**src/rtl/error_combiner_pkg.sv**
```systemverilog
// error_combiner_pkg: widths, tree depth and saturation bounds shared by the error combiner.
package error_combiner_pkg;
  function automatic int tree_depth(input int n);
    return (n <= 1) ? 0 : $clog2(n);
  endfunction
  function automatic int prod_width(input int ew, input int ww);
    return ew + ww;
  endfunction
  function automatic int sum_width(input int ew, input int ww, input int n);
    return ew + ww + tree_depth(n);
  endfunction
  function automatic int level_count(input int n, input int l);
    return (n + (1 << l) - 1) >> l;
  endfunction
  function automatic longint sat_max(input int ew);
    return (longint'(1) << (ew - 1)) - 1;
  endfunction
  function automatic longint sat_min(input int ew);
    return -(longint'(1) << (ew - 1));
  endfunction
endpackage

```
**src/rtl/error_combiner_sat.sv**
```systemverilog
// error_combiner_sat: round/shift/clamp of the tree sum; ERROR_COMBINER_ROUND_EN selects round-half-up over floor.
module error_combiner_sat import error_combiner_pkg::*; #(
  parameter int SUM_WIDTH   = 11,
  parameter int ERROR_WIDTH = 5,
  parameter int WEIGHT_FRAC = 2
) (
  input  logic signed [SUM_WIDTH-1:0]   sum_i,
  output logic signed [ERROR_WIDTH-1:0] err_o,
  output logic                          sat_o
);
`ifdef ERROR_COMBINER_ROUND_EN
  localparam logic signed [SUM_WIDTH:0] HALF = (WEIGHT_FRAC == 0) ? '0 :
    (SUM_WIDTH+1)'(1) << ((WEIGHT_FRAC == 0) ? 0 : WEIGHT_FRAC - 1);
`else
  localparam logic signed [SUM_WIDTH:0] HALF = '0;
`endif
  localparam logic signed [SUM_WIDTH:0] MAXV = (SUM_WIDTH+1)'(sat_max(ERROR_WIDTH));
  localparam logic signed [SUM_WIDTH:0] MINV = (SUM_WIDTH+1)'(sat_min(ERROR_WIDTH));
  logic signed [SUM_WIDTH:0] ext, sh;
  logic hi, lo;
  always_comb begin
    ext = {sum_i[SUM_WIDTH-1], sum_i} + HALF;
    sh = ext >>> WEIGHT_FRAC;
    hi = sh > MAXV;
    lo = sh < MINV;
    sat_o = hi | lo;
    err_o = hi ? MAXV[ERROR_WIDTH-1:0] : lo ? MINV[ERROR_WIDTH-1:0] : sh[ERROR_WIDTH-1:0];
  end
endmodule

```
**src/rtl/error_combiner_pipe.sv**
```systemverilog
// error_combiner_pipe: pipelined weighted error combiner with shadowed weights, tree sum and saturation.
// Build option: ERROR_COMBINER_ROUND_EN enables round-half-up (default floor).
module error_combiner_pipe import error_combiner_pkg::*; #(
  parameter int NUM_CH       = 4,
  parameter int WEIGHT_WIDTH = 4,
  parameter int ERROR_WIDTH  = 5,
  parameter int WEIGHT_FRAC  = 2
) (
  input  logic                             clk_i,
  input  logic                             reset_i,
  input  logic                             weight_load_i,
  input  logic [NUM_CH*WEIGHT_WIDTH-1:0]   weights_i,
  input  logic                             valid_i,
  input  logic [NUM_CH*ERROR_WIDTH-1:0]    errors_i,
  output logic                             valid_o,
  output logic signed [ERROR_WIDTH-1:0]    error_comb_o,
  output logic                             sat_o
);
  localparam int T  = tree_depth(NUM_CH);
  localparam int PW = prod_width(ERROR_WIDTH, WEIGHT_WIDTH);
  localparam int SW = sum_width(ERROR_WIDTH, WEIGHT_WIDTH, NUM_CH);
  localparam logic [NUM_CH*WEIGHT_WIDTH-1:0] W_RST = (NUM_CH*WEIGHT_WIDTH)'(1 << WEIGHT_FRAC);
  logic [NUM_CH*WEIGHT_WIDTH-1:0] w_q, w_d;
  logic [T+1:0] vld_q, vld_d;
  logic signed [SW-1:0] lvl_q [0:T][0:NUM_CH-1];
  logic signed [SW-1:0] lvl_d [0:T][0:NUM_CH-1];
  logic signed [ERROR_WIDTH-1:0] out_q, out_d, sat_val;
  logic sat_q, sat_d, sat_c;
  always_comb begin
    w_d = weight_load_i ? weights_i : w_q;
    vld_d = {vld_q[T:0], valid_i};
    out_d = vld_q[T] ? sat_val : out_q;
    sat_d = vld_q[T] ? sat_c : sat_q;
  end
  for (genvar i = 0; i < NUM_CH; i++) begin : g_mul
    logic signed [ERROR_WIDTH-1:0]  e;
    logic signed [WEIGHT_WIDTH-1:0] w;
    logic signed [PW-1:0]           p;
    assign e = errors_i[i*ERROR_WIDTH +: ERROR_WIDTH];
    assign w = w_q[i*WEIGHT_WIDTH +: WEIGHT_WIDTH];
    assign p = PW'(e) * PW'(w);
    assign lvl_d[0][i] = valid_i ? SW'(p) : lvl_q[0][i];
  end
  // Each level halves the element count; an odd tail element passes straight through.
  for (genvar l = 1; l <= T; l++) begin : g_lvl
    localparam int N = level_count(NUM_CH, l - 1);
    for (genvar i = 0; i < NUM_CH; i++) begin : g_el
      logic signed [SW-1:0] nxt;
      if (2 * i + 1 < N) begin : g_add
        assign nxt = lvl_q[l-1][2*i] + lvl_q[l-1][2*i+1];
      end else if (2 * i < N) begin : g_pass
        assign nxt = lvl_q[l-1][2*i];
      end else begin : g_zero
        assign nxt = '0;
      end
      assign lvl_d[l][i] = vld_q[l-1] ? nxt : lvl_q[l][i];
    end
  end
  error_combiner_sat #(
    .SUM_WIDTH  (SW),
    .ERROR_WIDTH(ERROR_WIDTH),
    .WEIGHT_FRAC(WEIGHT_FRAC)
  ) u_sat (
    .sum_i(lvl_q[T][0]),
    .err_o(sat_val),
    .sat_o(sat_c)
  );
  always_ff @(posedge clk_i) begin
    if (reset_i) begin
      w_q   <= W_RST;
      vld_q <= '0;
      lvl_q <= '{default: '0};
      out_q <= '0;
      sat_q <= 1'b0;
    end else begin
      w_q   <= w_d;
      vld_q <= vld_d;
      lvl_q <= lvl_d;
      out_q <= out_d;
      sat_q <= sat_d;
    end
  end
  assign valid_o      = vld_q[T+1];
  assign error_comb_o = out_q;
  assign sat_o        = sat_q;
endmodule

```
**config.mk**
```make
export PLATFORM = ihp-sg13g2
export DESIGN_NAME = error_combiner_pipe
export DESIGN_NICKNAME = d
export VERILOG_FILES = /design/src/rtl/error_combiner_pkg.sv /design/src/rtl/error_combiner_sat.sv /design/src/rtl/error_combiner_pipe.sv
export SDC_FILE = /design/constraint.sdc
export NUM_CORES = 1
export LEC_CHECK = 0
export ABC_AREA = 1
export BUFFER_PORTS_ARGS = -buffer_cell sg13g2_buf_2
export CAP_MARGIN = 20
export CORE_ASPECT_RATIO = 0.8
export CORE_MARGIN = 20
export CORE_UTILIZATION = 45
export CTS_CLUSTER_SIZE = 8
export DETAILED_ROUTE_END_ITERATION = 8
export PLACE_DENSITY = 0.6
export SLEW_MARGIN = 20
export SYNTH_ARGS = -nofsm -noshare
export SYNTH_HDL_FRONTEND = slang
export SYNTH_SLANG_ARGS = --single-unit
```
**constraint.sdc**
```tcl
create_clock -name clk_i -period 2 [get_ports clk_i]
set_clock_uncertainty 0.05 [all_clocks]
set_input_delay 0.2 -clock clk_i [delete_from_list [all_inputs] [get_ports clk_i]]
set_output_delay 0.2 -clock clk_i [all_outputs]
set_load 0.01 [all_outputs]
```
; Word-level counts from Yosys, hierarchy flattened
; Index checks and enable logic that the tools add are counted.
[word_totals]
regBits = 95
in_bits = 40
out_inout_bits = 7
elab_cells = 23
[op_classes]
add_sub_neg = 3
n_mul = 4
magnitude_cmp = 2
mux = 2
bitwise = 1
[ops]
columns = op, count
row1 = multiplier 5 x 4 -> 9 bit, 4
row2 = adder 9 x 9 -> 10 bit, 2
row3 = adder 11 bit, 1
row4 = 2-to-1 mux 5 bit, 2
row5 = greater-than comparator 9 x 5 -> 1 bit (second input constant), 1
row6 = less-than comparator 9 x 5 -> 1 bit (second input constant), 1
row7 = OR 1 bit, 1

; Depth between registers and ports, before layout
; Gate-level depths: netlist of run 1.
[logic_depth]
ltp_word = 3
depth_mapped = 22
depth_no_buf = 21

; Cells and area by module
; From an unflattened synthesis of run 1, not the netlist that was laid out.
[hier_totals]
hier_cells = 1052
area_unflattened_um2 = 13453.8
[by_module_without_submodules]
columns = mod, instances, cells_each, area_each_um2, seq_area_each_um2
row1 = error_combiner_pipe, 1, 1033, 13292.3, 4556.0
row2 = error_combiner_sat, 1, 19, 161.5, 0.0

; Worst setup path before layout of run 1
; No wires, ideal clock.
[synth_path]
kind = reg2reg
start = register w_q[11]
end = register lvl_q[106] in the netlist's numbering
setup_ps = 118
arrival_time_ps = 1448
t_required_ps = 1832
slack_ps = 385
path_stages_with_launch = 20
path_buffers = 1
synth_period_minus_slack_ps = 1615
path_cell_list = dfrbpq_1 buf_8 nand2_2 xnor2_1 xnor2_1 xnor2_1 nand2_2 nand2_2 nand2b_2 nand2_2 xnor2_1 nand2_2 nand2_2 nand2_2 nand2_2 nand2_2 nand2_1 nand2b_2 nor2b_2 nor2b_2
[synth_via]
elab_chain_len = 1
[synth_rtl]
columns = element, line_no
row1 = "start, declared", error_combiner_pipe.sv:23  ; logic [NUM_CH*WEIGHT_WIDTH-1:0] w_q, w_d;
row2 = "start signal, assigned", error_combiner_pipe.sv:76  ; w_q <= w_d;
row3 = multiplier 5 x 4 -> 9 bit, error_combiner_pipe.sv:41  ; assign p = PW'(e) * PW'(w);
row4 = "end signal, assigned", error_combiner_pipe.sv:78  ; lvl_q <= lvl_d;
row5 = "end, declared", error_combiner_pipe.sv:25  ; logic signed [SW-1:0] lvl_q [0:T][0:NUM_CH-1];
; No other way between the ends.
; A chain may end at the register's enable or synchronous reset.

; Worst setup path in the final report of run 1
[layout_path]
start = register w_q[6]
end = register lvl_q[117] in the netlist's numbering
; The elaborated chain is that of the path after synthesis.

==> load_flow_metrics.sql, run 1 <==
INSERT INTO impl_metrics (metric_group, metric, value, unit) VALUES
('outcome', 'outcome', 'finished, violations left', ''),
('outcome', 'failed_checks', 'max-fanout violations', ''),
('sta', 'setup-violations-final', '0', ''),
('yosys', 'yosys_register_bits', '91', ''),
('worst_hold_path', 'min_path_cells', '3', ''),
('cts', 'clk_path_buf_depth', '2', ''),
('cts', 'clock-root-buffer', 'sg13g2_buf_8', ''),
('global_route', 'wire_length_of_the_first_global_routing_pass', '36860', 'µm'),
('cts', 'tritoncts.num_buffers', '17', ''),
('worst_hold_path', 'timing.hold.worst.class', 'primary input to flop', ''),
('floorplanning', 'die_x', '232.9', 'µm'),
('global_route', 'grt_max_degree', '17', ''),
('yosys', 'yosysSeqAreaShare', '0.3329', ''),
('sta', 'worst_slew_margin_rel', '0.9108', ''),
('final_layout', 'post_route_cells_drive_above_1_share', '0.1695', ''),
('final_layout', 'num-fill-cells', '1731', ''),
('detailed_routing', 'number_of_vias_after_detailed_routing', '6216', ''),
('global_route', 'layer_with_the_highest_usage_after_global_routing', 'Metal2', ''),
('cts', 'clk_pin_slew_worst_paths', '0.03', 'ns'),
('detailed_routing', 'drt_wirelength', '22270', 'µm'),
('worst_setup_path', 'timing.setup.critical_path_class', 'flop to flop', ''),
('sta', 'grt_setup_unrepaired', 'yes', ''),
('final_layout', 'finish.instance_area', '15080', 'µm²'),
('job', 'timing.max_cap.violations', '0', ''),
('sta', 'worst-slew-pin-transition', '0.2236', 'ns'),
('sta', 'timing.final.crit_period', '1.848', 'ns'),
('pwr', 'power-per-cell-area', '359.0', 'nW/µm²'),
('worst_setup_path', 'timing.critical_path.max_delay_family', 'XOR/XNOR gates', ''),
('yosys', 'netlist-cell-type-count', '27', ''),
('sta', 'finalSetupTns', '0', 'ns'),
('detailed_routing', 'drcViolationCount', '0', ''),
('placed_design', 'finalWeightedCongestion', '0.5173', ''),
('global_route', 'antenna_found_initial', '0', ''),
('final_layout', 'ff_latch_area', '4471', 'µm²'),
('detailed_routing', 'route.detailed.vias_per_inst', '5.349', ''),
('global_route', 'overflow', '0', ''),
('global_route', 'metal4_track_usage_gr', '0.001197', ''),
('global_route', 'grt_use_metal2', '0.1569', ''),
('cts', 'htree_levels', '4', ''),
('sta', 'timing.fmax', '541.2', 'MHz'),
('detailed_routing', 'antenna_violating_nets_post_route', '0', ''),
('placed_design', 'placement.io_buffers', '46', ''),
('floorplanning', 'io_pins', '47', ''),
('worst_setup_path', 'cp_data_arrival_time', '1.98', 'ns'),
('worst_setup_path', 'timing.critical_path.depth', '12', ''),
('global_route', 'grt.total_usage', '0.06889', ''),
('worst_setup_path', 'worst_path_max_delay_cell', 'sg13g2_dfrbpq_1', ''),
('worst_setup_path', 'reg2reg_slack', '0.15', 'ns'),
('final_layout', 'multi_input_area', '7880', 'µm²'),
('floorplanning', 'placement_rows', '40', ''),
('cts', 'worst_skew_pair.late_latency', '0.30', 'ns'),
('detailed_routing', 'dr.pass1.iters', '5', ''),
('worst_setup_path', 'cpMostUsedCell', 'sg13g2_xnor2_1', ''),
('pwr', 'p_total', '5.413', 'mW'),
('final_layout', 'utilization', '0.5181', ''),
('sta', 'drv_fanout', '1', ''),
('floorplanning', 'dieArea', '45240', 'µm²'),
('yosys', 'synth.cell_area', '13390', 'µm²'),
('worst_setup_path', 'worstPathMaxFanout', '6', ''),
('worst_setup_path', 'timing.critical_path.from_type', 'flop', ''),
('pwr', 'vdd_drop_max', '0.009204', 'V'),
('sta', 'final.period_utilization', '0.9239', ''),
('yosys', 'syn_inst', '1007', ''),
('sta', 'postLayoutSetupSlackWorst', '0.1523', 'ns'),
('yosys', 'synth.avg_cell_area', '13.30', 'µm²'),
('global_route', 'grt.metal3_usage', '0.1217', ''),
('placed_design', 'placed_area', '14210', 'µm²'),
('pwr', 'leakagePower', '945.7', 'nW'),
('cts', 'clkSinkCount', '91', ''),
('floorplanning', 'coreArea', '29100', 'µm²'),
('final_layout', 'insertedDiodeCount', '0', '');
==> worst paths after layout <==
kind                           to            start
setup / recovery       lvl_q[117]           w_q[6]
hold / removal             w_q[0]     weights_i[0]
setup reg to reg       lvl_q[117]           w_q[6]
hold reg to reg   error_comb_o[4]  error_comb_o[4]
==> layer usage <==
layer   routed length, µm  vias to the layer above  part of all wire
Metal5                 11                        -           0.00049
Metal4                234                        2             0.011
Metal3              10740                       52              0.48
Metal2              11290                     2646              0.51
Metal1                  -                     3516                 -
==> per-stage QoR <==
stage               hold slack (ns)  std cells
floorplan                    0.2447       1097
global placement             0.2308       1136
detailed placement           0.2345       1136
CTS                       0.0004257       1161
global route               0.008749       1162
finish                      0.02586       1162
==> final cells by class <==
cell class,instances,area share
Sequential cell,91,0.2965
Inverter,97,0.03718
Clock inverter,5,0.001805
Multi-Input combinational cell,776,0.5226
Timing Repair Buffer,85,0.04838
Tie cell,91,0.04380
Clock buffer,17,0.04970
==> registers in the layout (all words and copies together), names as in the netlist <==
register and flops:
vld_q 4, lvl_q 65, error_comb_o 5, sat_o 1, w_q 16
==> worst reg2reg max path, stage by stage, from the launching register on <==
cell and delay (ns):
sg13g2_dfrbpq_1 0.27, sg13g2_nand2_1 0.17, sg13g2_xnor2_1 0.15, sg13g2_xnor2_1 0.16, sg13g2_xnor2_1 0.15, sg13g2_xnor2_1 0.16
sg13g2_xor2_1 0.17, sg13g2_xor2_1 0.18, sg13g2_nand2_2 0.08, sg13g2_nand2_1 0.05, sg13g2_nand2b_2 0.04, sg13g2_nor2b_2 0.08
sg13g2_nor2b_2 0.04
==> synthesized netlist by cell type <==
cell             count  area, µm²
sg13g2_nand2b_2     10      145.2
sg13g2_tiehi         1      7.258
sg13g2_nand4_1       1      10.89
sg13g2_nand2_1     140       1016
sg13g2_nand3_1      85      771.1
sg13g2_nand2_2      73      794.7
sg13g2_o21ai_1      91      825.6
sg13g2_xor2_1       48      696.7
sg13g2_nor2_1       38      275.8
sg13g2_buf_8        12      283.0
sg13g2_buf_1        29      210.5
sg13g2_a21oi_2       5      72.58
sg13g2_xnor2_1     105       1524
sg13g2_inv_4         4      43.55
sg13g2_nor4_1        1      10.89
sg13g2_and2_1        4      36.29
sg13g2_nand2b_1     13      117.9
sg13g2_a21o_1        8      101.6
sg13g2_a21oi_1     108      979.8
sg13g2_nor2b_1      17      154.2
sg13g2_or2_1         5      45.36
sg13g2_nor2b_2      12      152.4
sg13g2_inv_2         6      43.55
sg13g2_buf_2         1      9.072
sg13g2_nor2_2       12      130.6
sg13g2_inv_1        87      473.6
sg13g2_dfrbpq_1     91       4458
==> cell families (layout without fill, tap and decap cells) <==
| group | count (synthesis) | count (layout) | share of synthesized area |
|---|---|---|---|
| other | 1 | 91 | 0.0005420 |
| buffers and inverters | 139 | 204 | 0.07940 |
| xor gates and xnor gates | 153 | 153 | 0.1659 |
| DFF | 91 | 91 | 0.3329 |
| and+or+nand+nor | 411 | 411 | 0.2734 |
| AOI/OAI and AO/OA | 212 | 212 | 0.1478 |
==> report_power, final <==
part           switching, mW  internal (mW)
combinational          0.517          0.396
clock                  0.576           1.20
sequential            0.0932           2.63
==> timing repair <==
action,CTS,global route
hold buffers,3,0
setup endpoints to repair,0,7
setup buffers,0,1
gates resized for setup,0,11
hold endpoints to repair,3,0
Note: power is estimated with default switching activity, not from simulation.
==> inputs of run 2 (changes only) <==
--- a/config.mk
+++ b/config.mk
@@ -6,7 +6,7 @@
 export NUM_CORES = 1
 export LEC_CHECK = 0
 export ABC_AREA = 1
-export BUFFER_PORTS_ARGS = -buffer_cell sg13g2_buf_2
+export BUFFER_PORTS_ARGS = -buffer_cell sg13g2_buf_4
 export CAP_MARGIN = 20
 export CORE_ASPECT_RATIO = 0.8
 export CORE_MARGIN = 20
@@ -14,6 +14,7 @@
 export CTS_CLUSTER_SIZE = 8
 export DETAILED_ROUTE_END_ITERATION = 8
 export PLACE_DENSITY = 0.6
+export SETUP_SLACK_MARGIN = 0.4
 export SLEW_MARGIN = 20
 export SYNTH_ARGS = -nofsm -noshare
 export SYNTH_HDL_FRONTEND = slang
==> load_flow_metrics.sql, run 2 (synthesis results as in run 1) <==
INSERT INTO impl_metrics (metric_group, metric, value, unit) VALUES
('outcome', 'outcome', 'finished, violations left', ''),
('outcome', 'failed_checks', 'max-fanout violations', ''),
('detailed_routing', 'drcViolationCount', '0', ''),
('floorplanning', 'die_x', '232.9', 'µm'),
('floorplanning', 'coreArea', '29100', 'µm²'),
('cts', 'clk_path_buf_depth', '2', ''),
('global_route', 'first_global_vias', '6770', ''),
('pwr', 'leakagePower', '878.0', 'nW'),
('worst_hold_path', 'timing.hold.worst.class', 'primary input to flop', ''),
('floorplanning', 'placement_rows', '40', ''),
('pwr', 'p_seq_frac', '0.485', ''),
('placed_design', 'placed_area', '14450', 'µm²'),
('cts', 'clock-root-buffer', 'sg13g2_buf_8', ''),
('global_route', 'grt.total_usage', '0.07216', ''),
('detailed_routing', 'drt_iter0_drc', '198', ''),
('detailed_routing', 'avgRoutedWirePerCell', '18.93', 'µm'),
('final_layout', 'mostFrequentLayoutCell', 'sg13g2_buf_1', ''),
('sta', 'worst-slew-pin-transition', '0.2507', 'ns'),
('worst_setup_path', 'cp_data_arrival_time', '1.92', 'ns'),
('floorplanning', 'io_pins', '47', ''),
('floorplanning', 'initial_util', '0.4601', ''),
('pwr', 'power-per-cell-area', '340.9', 'nW/µm²'),
('worst_setup_path', 'critical_path_rt', '2.13', 'ns'),
('final_layout', 'insertedDiodeCount', '0', ''),
('sta', 'final.period_utilization', '0.8955', ''),
('floorplanning', 'dieArea', '45240', 'µm²'),
('sta', 'final-hold-violation-count', '0', ''),
('global_route', 'wire_length_of_the_first_global_routing_pass', '38890', 'µm'),
('global_route', 'overflow', '0', ''),
('placed_design', 'placement.io_buffers', '46', ''),
('final_layout', 'post_route_cells_drive_above_1_share', '0.2069', ''),
('final_layout', 'finish.instance_area', '16450', 'µm²'),
('final_layout', 'ff_latch_area', '4494', 'µm²'),
('sta', 'worst_slew_margin_rel', '0.9000', ''),
('worst_setup_path', 'worstPathMaxFanout', '5', ''),
('pwr', 'p_total', '5.606', 'mW'),
('sta', 'finalSetupTns', '0', 'ns'),
('floorplanning', 'floorplan.tapcells', '0', ''),
('detailed_routing', 'dr.pass1.iters', '4', ''),
('cts', 'tritoncts.num_buffers', '17', ''),
('worst_setup_path', 'critPathCaptureType', 'flop', ''),
('pwr', 'p_clk_frac', '0.317', ''),
('final_layout', 'multi_input_area', '8063', 'µm²'),
('final_layout', 'utilization', '0.5652', ''),
('cts', 'clkSinkCount', '91', ''),
('placed_design', 'detailed_place_hpwl', '18110', 'µm'),
('detailed_routing', 'number_of_vias_after_detailed_routing', '6635', ''),
('sta', 'timing.final.crit_period', '1.791', 'ns'),
('sta', 'drv_fanout', '1', ''),
('cts', 'worst_skew_pair.late_latency', '0.29', 'ns'),
('final_layout', 'final_net_count', '1318', ''),
('detailed_routing', 'route.detailed.vias_per_inst', '5.180', ''),
('floorplanning', 'chipHeight', '194.3', 'µm'),
('pwr', 'cell_internal_pwr', '4.353', 'mW'),
('pwr', 'share_comb_of_total_power', '0.197', ''),
('worst_setup_path', 'reg2reg_slack', '0.21', 'ns'),
('sta', 'setup-violations-final', '0', ''),
('sta', 'grt_setup_unrepaired', 'yes', ''),
('global_route', 'grt_max_degree', '17', ''),
('cts', 'clk_pin_slew_worst_paths', '0.03', 'ns'),
('worst_setup_path', 'timing.setup.critical_path_class', 'flop to flop', ''),
('final_layout', 'most-common-layout-cells', 'sg13g2_buf_1, sg13g2_nand2_1, sg13g2_nand2_2', ''),
('detailed_routing', 'antenna_violating_nets_post_route', '0', ''),
('cts', 'tritoncts', 'done', ''),
('pwr', 'p_sw', '1.252', 'mW'),
('final_layout', 'top_register', 'lvl_q', ''),
('worst_setup_path', 'timing.critical_path.from_type', 'flop', ''),
('final_layout', 'num-fill-cells', '1685', ''),
('job', 'timing.max_cap.violations', '0', ''),
('sta', 'timing.fmax', '558.3', 'MHz'),
('detailed_routing', 'drt_wirelength', '24240', 'µm'),
('sta', 'finalMaxSlewViolations', '0', ''),
('final_layout', 'syn2layout_area_growth', '22.83', '%'),
('cts', 'htree_levels', '4', ''),
('pwr', 'vdd_drop_max', '0.01197', 'V'),
('global_route', 'antenna_found_initial', '0', ''),
('placed_design', 'finalWeightedCongestion', '0.5151', ''),
('pwr', 'p_sw_frac', '0.2234', ''),
('final_layout', 'largest_register_ff_count', '65', '');
[run 2: changes by cell type in the layout (fill, tap and decap cells not counted), sizes merged]
cell         previous run  this run
dlygate4sd3             3         5
buf                    99       216
[run 2: layer usage]
layer   track usage  share of wire  wire (µm)
Metal2       0.1705           0.53      12810
Metal3       0.1225           0.45      10930
Metal4     0.001596          0.021        511
Metal5            0              0          0
[run 2: critical path: stages (launching register included)]
cell	delay, ns
sg13g2_dfrbpq_2	0.23
sg13g2_nand2_2	0.07
sg13g2_xnor2_1	0.12
sg13g2_xnor2_1	0.18
sg13g2_xnor2_1	0.14
sg13g2_nand2_2	0.09
sg13g2_nand2_2	0.05
sg13g2_nand2b_2	0.05
sg13g2_nand2_2	0.04
sg13g2_xnor2_1	0.11
sg13g2_buf_1	0.10
sg13g2_buf_1	0.07
sg13g2_buf_1	0.08
sg13g2_buf_1	0.07
sg13g2_buf_2	0.07
sg13g2_xnor2_1	0.08
sg13g2_a21oi_1	0.07
[run 2: power by group through the flow]
| stage | Sequential (mW) | Combinational (mW) | Clock [mW] |
|---|---|---|---|
| after floorplan | 2.69 | 0.783 | 0 |
| after global placement | 2.74 | 0.912 | 0 |
| after detailed placement | 2.74 | 0.923 | 0 |
| after CTS | 2.72 | 1.03 | 1.82 |
| after global routing | 2.74 | 1.23 | 1.89 |
| final | 2.72 | 1.11 | 1.78 |
[run 2: final cells by class]
cell class,count,share of cell area
Clock buffer,17,0.04556
Clock inverter,5,0.001655
Inverter,97,0.03420
Multi-Input combinational cell,776,0.4902
Sequential cell,91,0.2732
Tie cell,91,0.04015
Timing Repair Buffer,204,0.1149
[run 2: worst paths after layout]
check / from / to / cells past startpoint
worst max-delay path: w_q[7] / lvl_q[114] / 16
worst min-delay path: valid_i / lvl_q[100] / 2
worst max register to register: w_q[7] / lvl_q[114] / 16
worst min register to register: vld_q[1] / lvl_q[36] / 1
[run 2: metrics by stage]
stage	hold slack [ns]	setup slack (ns)	instances
after global placement	0.2243	0.1767	1134
after floorplan	0.2447	0.3848	1097
after detailed placement	0.2269	0.07438	1134
after CTS	0.006909	0.2286	1236
after global routing	0.01945	0.04744	1281
final	0.03270	0.2089	1281
[run 2: what timing repair did]
action,CTS,global route
cloned,0,0
pin swaps,48,52
setup endpoints to repair,21,28
resized for setup,28,51
setup buffers,75,45
endpoints found under the hold margin,5,0
hold buffers,5,0
==> inputs of run 3 (changes only) <==
--- a/config.mk
+++ b/config.mk
@@ -14,7 +14,6 @@
 export CTS_CLUSTER_SIZE = 8
 export DETAILED_ROUTE_END_ITERATION = 8
 export PLACE_DENSITY = 0.6
-export SETUP_SLACK_MARGIN = 0.4
 export SLEW_MARGIN = 20
 export SYNTH_ARGS = -nofsm -noshare
 export SYNTH_HDL_FRONTEND = slang
==> load_flow_metrics.sql, run 3 (synthesis results as in run 1) <==
INSERT INTO impl_metrics (metric_group, metric, value, unit) VALUES
('outcome', 'outcome', 'finished, violations left', ''),
('outcome', 'failed_checks', 'max-fanout violations', ''),
('pwr', 'vdd_drop_max', '0.009182', 'V'),
('job', 'timing.max_cap.violations', '0', ''),
('global_route', 'grt_max_degree', '17', ''),
('pwr', 'cell_internal_pwr', '4.245', 'mW'),
('cts', 'htree_levels', '4', ''),
('pwr', 'p_sw_frac', '0.2185', ''),
('global_route', 'grt.total_usage', '0.06851', ''),
('detailed_routing', 'drt_wirelength', '21770', 'µm'),
('global_route', 'first_global_vias', '6566', ''),
('cts', 'tritoncts.num_buffers', '17', ''),
('floorplanning', 'placement_rows', '40', ''),
('final_layout', 'largest_register_ff_count', '65', ''),
('final_layout', 'finish.instance_area', '15350', 'µm²'),
('sta', 'final-hold-violation-count', '0', ''),
('final_layout', 'final_net_count', '1202', ''),
('worst_setup_path', 'worst_path_max_delay_cell', 'sg13g2_dfrbpq_2', ''),
('final_layout', 'post_route_cells_drive_above_1_share', '0.1700', ''),
('placed_design', 'placed_area', '14480', 'µm²'),
('sta', 'worst_slew_margin_rel', '0.9097', ''),
('detailed_routing', 'route.detailed.vias_per_inst', '5.272', ''),
('worst_setup_path', 'worstPathMaxFanout', '6', ''),
('floorplanning', 'chipHeight', '194.3', 'µm'),
('floorplanning', 'dieArea', '45240', 'µm²'),
('placed_design', 'placement.io_buffers', '46', ''),
('detailed_routing', 'number_of_vias_after_detailed_routing', '6142', ''),
('final_layout', 'insertedDiodeCount', '0', ''),
('final_layout', 'utilization', '0.5273', ''),
('sta', 'timing.fmax', '549.6', 'MHz'),
('detailed_routing', 'drcViolationCount', '0', ''),
('global_route', 'overflow', '0', ''),
('worst_setup_path', 'cpMostUsedCell', 'sg13g2_nand2_2', ''),
('pwr', 'p_seq_frac', '0.500', ''),
('detailed_routing', 'antenna_violating_nets_post_route', '0', ''),
('placed_design', 'finalWeightedCongestion', '0.5168', ''),
('worst_setup_path', 'critPathCaptureType', 'flop', ''),
('detailed_routing', 'drt_iter0_drc', '153', ''),
('detailed_routing', 'avgRoutedWirePerCell', '18.68', 'µm'),
('sta', 'drv_fanout', '1', ''),
('worst_setup_path', 'worst_path_largest_cell_delay', '0.23', 'ns'),
('cts', 'clk_pin_slew_worst_paths', '0.03', 'ns'),
('floorplanning', 'coreArea', '29100', 'µm²'),
('pwr', 'leakagePower', '934.4', 'nW'),
('worst_setup_path', 'critical_path_rt', '2.13', 'ns'),
('pwr', 'share_comb_of_total_power', '0.172', ''),
('sta', 'timing.final.crit_period', '1.819', 'ns'),
('worst_setup_path', 'worstPathCellList', 'nand2_2 > nand2_2 > nand2_2 > nand2_1 > nand3_1 > nand3_1 > nand3_1 > buf_1 > a21oi_2 > xnor2_1 > nand2_2 > nand2_2 > nand2_2 > nand2_2 > nand2_2 > nand2_1 > nand2_1 > nor2b_2 > nor2b_2', ''),
('global_route', 'wire_length_of_the_first_global_routing_pass', '36960', 'µm'),
('cts', 'tritoncts', 'done', ''),
('worst_hold_path', 'timing.hold.worst.class', 'primary input to flop', ''),
('final_layout', 'mostFrequentLayoutCell', 'sg13g2_nand2_1', ''),
('worst_setup_path', 'timing.setup.critical_path_class', 'flop to flop', ''),
('sta', 'worst-slew-pin-transition', '0.2264', 'ns'),
('cts', 'worst_skew_pair.late_latency', '0.30', 'ns'),
('final_layout', 'most-common-layout-cells', 'sg13g2_nand2_1, sg13g2_a21oi_1, sg13g2_xnor2_1', ''),
('floorplanning', 'floorplan.tapcells', '0', ''),
('placed_design', 'post-place-ws', '0.1224', 'ns'),
('pwr', 'power-per-cell-area', '354.0', 'nW/µm²'),
('worst_setup_path', 'cp_data_arrival_time', '1.95', 'ns'),
('sta', 'finalSetupTns', '0', 'ns'),
('sta', 'final.period_utilization', '0.9097', ''),
('pwr', 'p_total', '5.433', 'mW'),
('cts', 'clkSinkCount', '91', ''),
('detailed_routing', 'dr.pass1.iters', '4', ''),
('sta', 'postLayoutSetupSlackWorst', '0.1805', 'ns'),
('sta', 'grt_setup_unrepaired', 'no', ''),
('final_layout', 'top_register', 'lvl_q', ''),
('worst_setup_path', 'timing.critical_path.from_type', 'flop', ''),
('placed_design', 'detailed_place_hpwl', '18030', 'µm'),
('global_route', 'antenna_found_initial', '0', ''),
('floorplanning', 'die_x', '232.9', 'µm'),
('pwr', 'p_sw', '1.187', 'mW'),
('final_layout', 'syn2layout_area_growth', '14.61', '%'),
('cts', 'clock-root-buffer', 'sg13g2_buf_8', ''),
('floorplanning', 'initial_util', '0.4601', ''),
('cts', 'clk_path_buf_depth', '2', ''),
('floorplanning', 'io_pins', '47', ''),
('sta', 'finalMaxSlewViolations', '0', ''),
('pwr', 'p_clk_frac', '0.329', ''),
('sta', 'setup-violations-final', '0', '');
-- run 3: changes by cell type in the layout (fill, tap and decap cells not counted), moves of 4 or more --
cell	change
sg13g2_nand2_2	-31
sg13g2_dfrbpq_2	-14
sg13g2_a21oi_1	+11
sg13g2_nand2_1	+31
sg13g2_buf_1	-109
sg13g2_a21oi_2	-11
sg13g2_buf_2	-4
sg13g2_dfrbpq_1	+14
-- run 3: power groups by stage --
stage | registers, mW | clock network, mW | logic (mW)
2_1_floorplan | 2.69 | 0 | 0.783
3_3_place_gp | 2.74 | 0 | 0.913
3_5_place_dp | 2.74 | 0 | 0.924
4_1_cts | 2.72 | 1.84 | 0.931
5_1_grt | 2.73 | 1.91 | 1.05
6_report | 2.72 | 1.79 | 0.932
-- run 3: area by class of cell --
type / count / area (µm²)
multi-input cells: 776 / 7873
clock buffers: 17 / 749.3
flip-flops and latches: 91 / 4469
clock inverters: 5 / 27.22
tie cells: 91 / 660.4
repair buffers: 88 / 1007
fillers: 1727 / 13760
inverters: 97 / 560.7
-- run 3: timing repair --
action	4_1_cts	5_1_grt
resized for setup	0	9
setup endpoints to repair	0	6
hold buffers	3	0
hold endpoints to repair	3	0
setup buffers	0	3
-- run 3: final timing paths --
check / end / depth (start not counted) / slack (ns) / from
hold reg to reg: error_comb_o[4] / 2 / 0.25 / error_comb_o[4]
setup / recovery: lvl_q[128] / 19 / 0.18 / w_q[2]
setup reg to reg: lvl_q[128] / 19 / 0.18 / w_q[2]
hold / removal: w_q[10] / 3 / 0.02 / weights_i[10]
-- run 3: per-stage QoR --
step                      hold slack (ns)  instances
final                             0.02248       1165
after global routing              0.01375       1165
after CTS                        0.003083       1162
after detailed placement           0.2444       1137
after global placement             0.2379       1137
after floorplan                    0.2447       1097
-- run 3: per-layer routing --
metal | vias up | wire length (µm) | share of wire | global-route usage
Metal1 | 3530 | - | - | -
Metal5 | - | 0 | 0 | 0
Metal4 | 0 | 171 | 0.0079 | 0
Metal3 | 27 | 10740 | 0.49 | 0.1238
Metal2 | 2585 | 10850 | 0.50 | 0.1535
-- run 3: critical path: cells and delay by family, from the launching register on --
kind	cells	cell delay, ns
AO/OA/AOI/OAI	1	0.08
XOR/XNOR	1	0.14
buffers and inverters	1	0.10
flip-flops	1	0.23
AND/OR/NAND/NOR	16	1.12
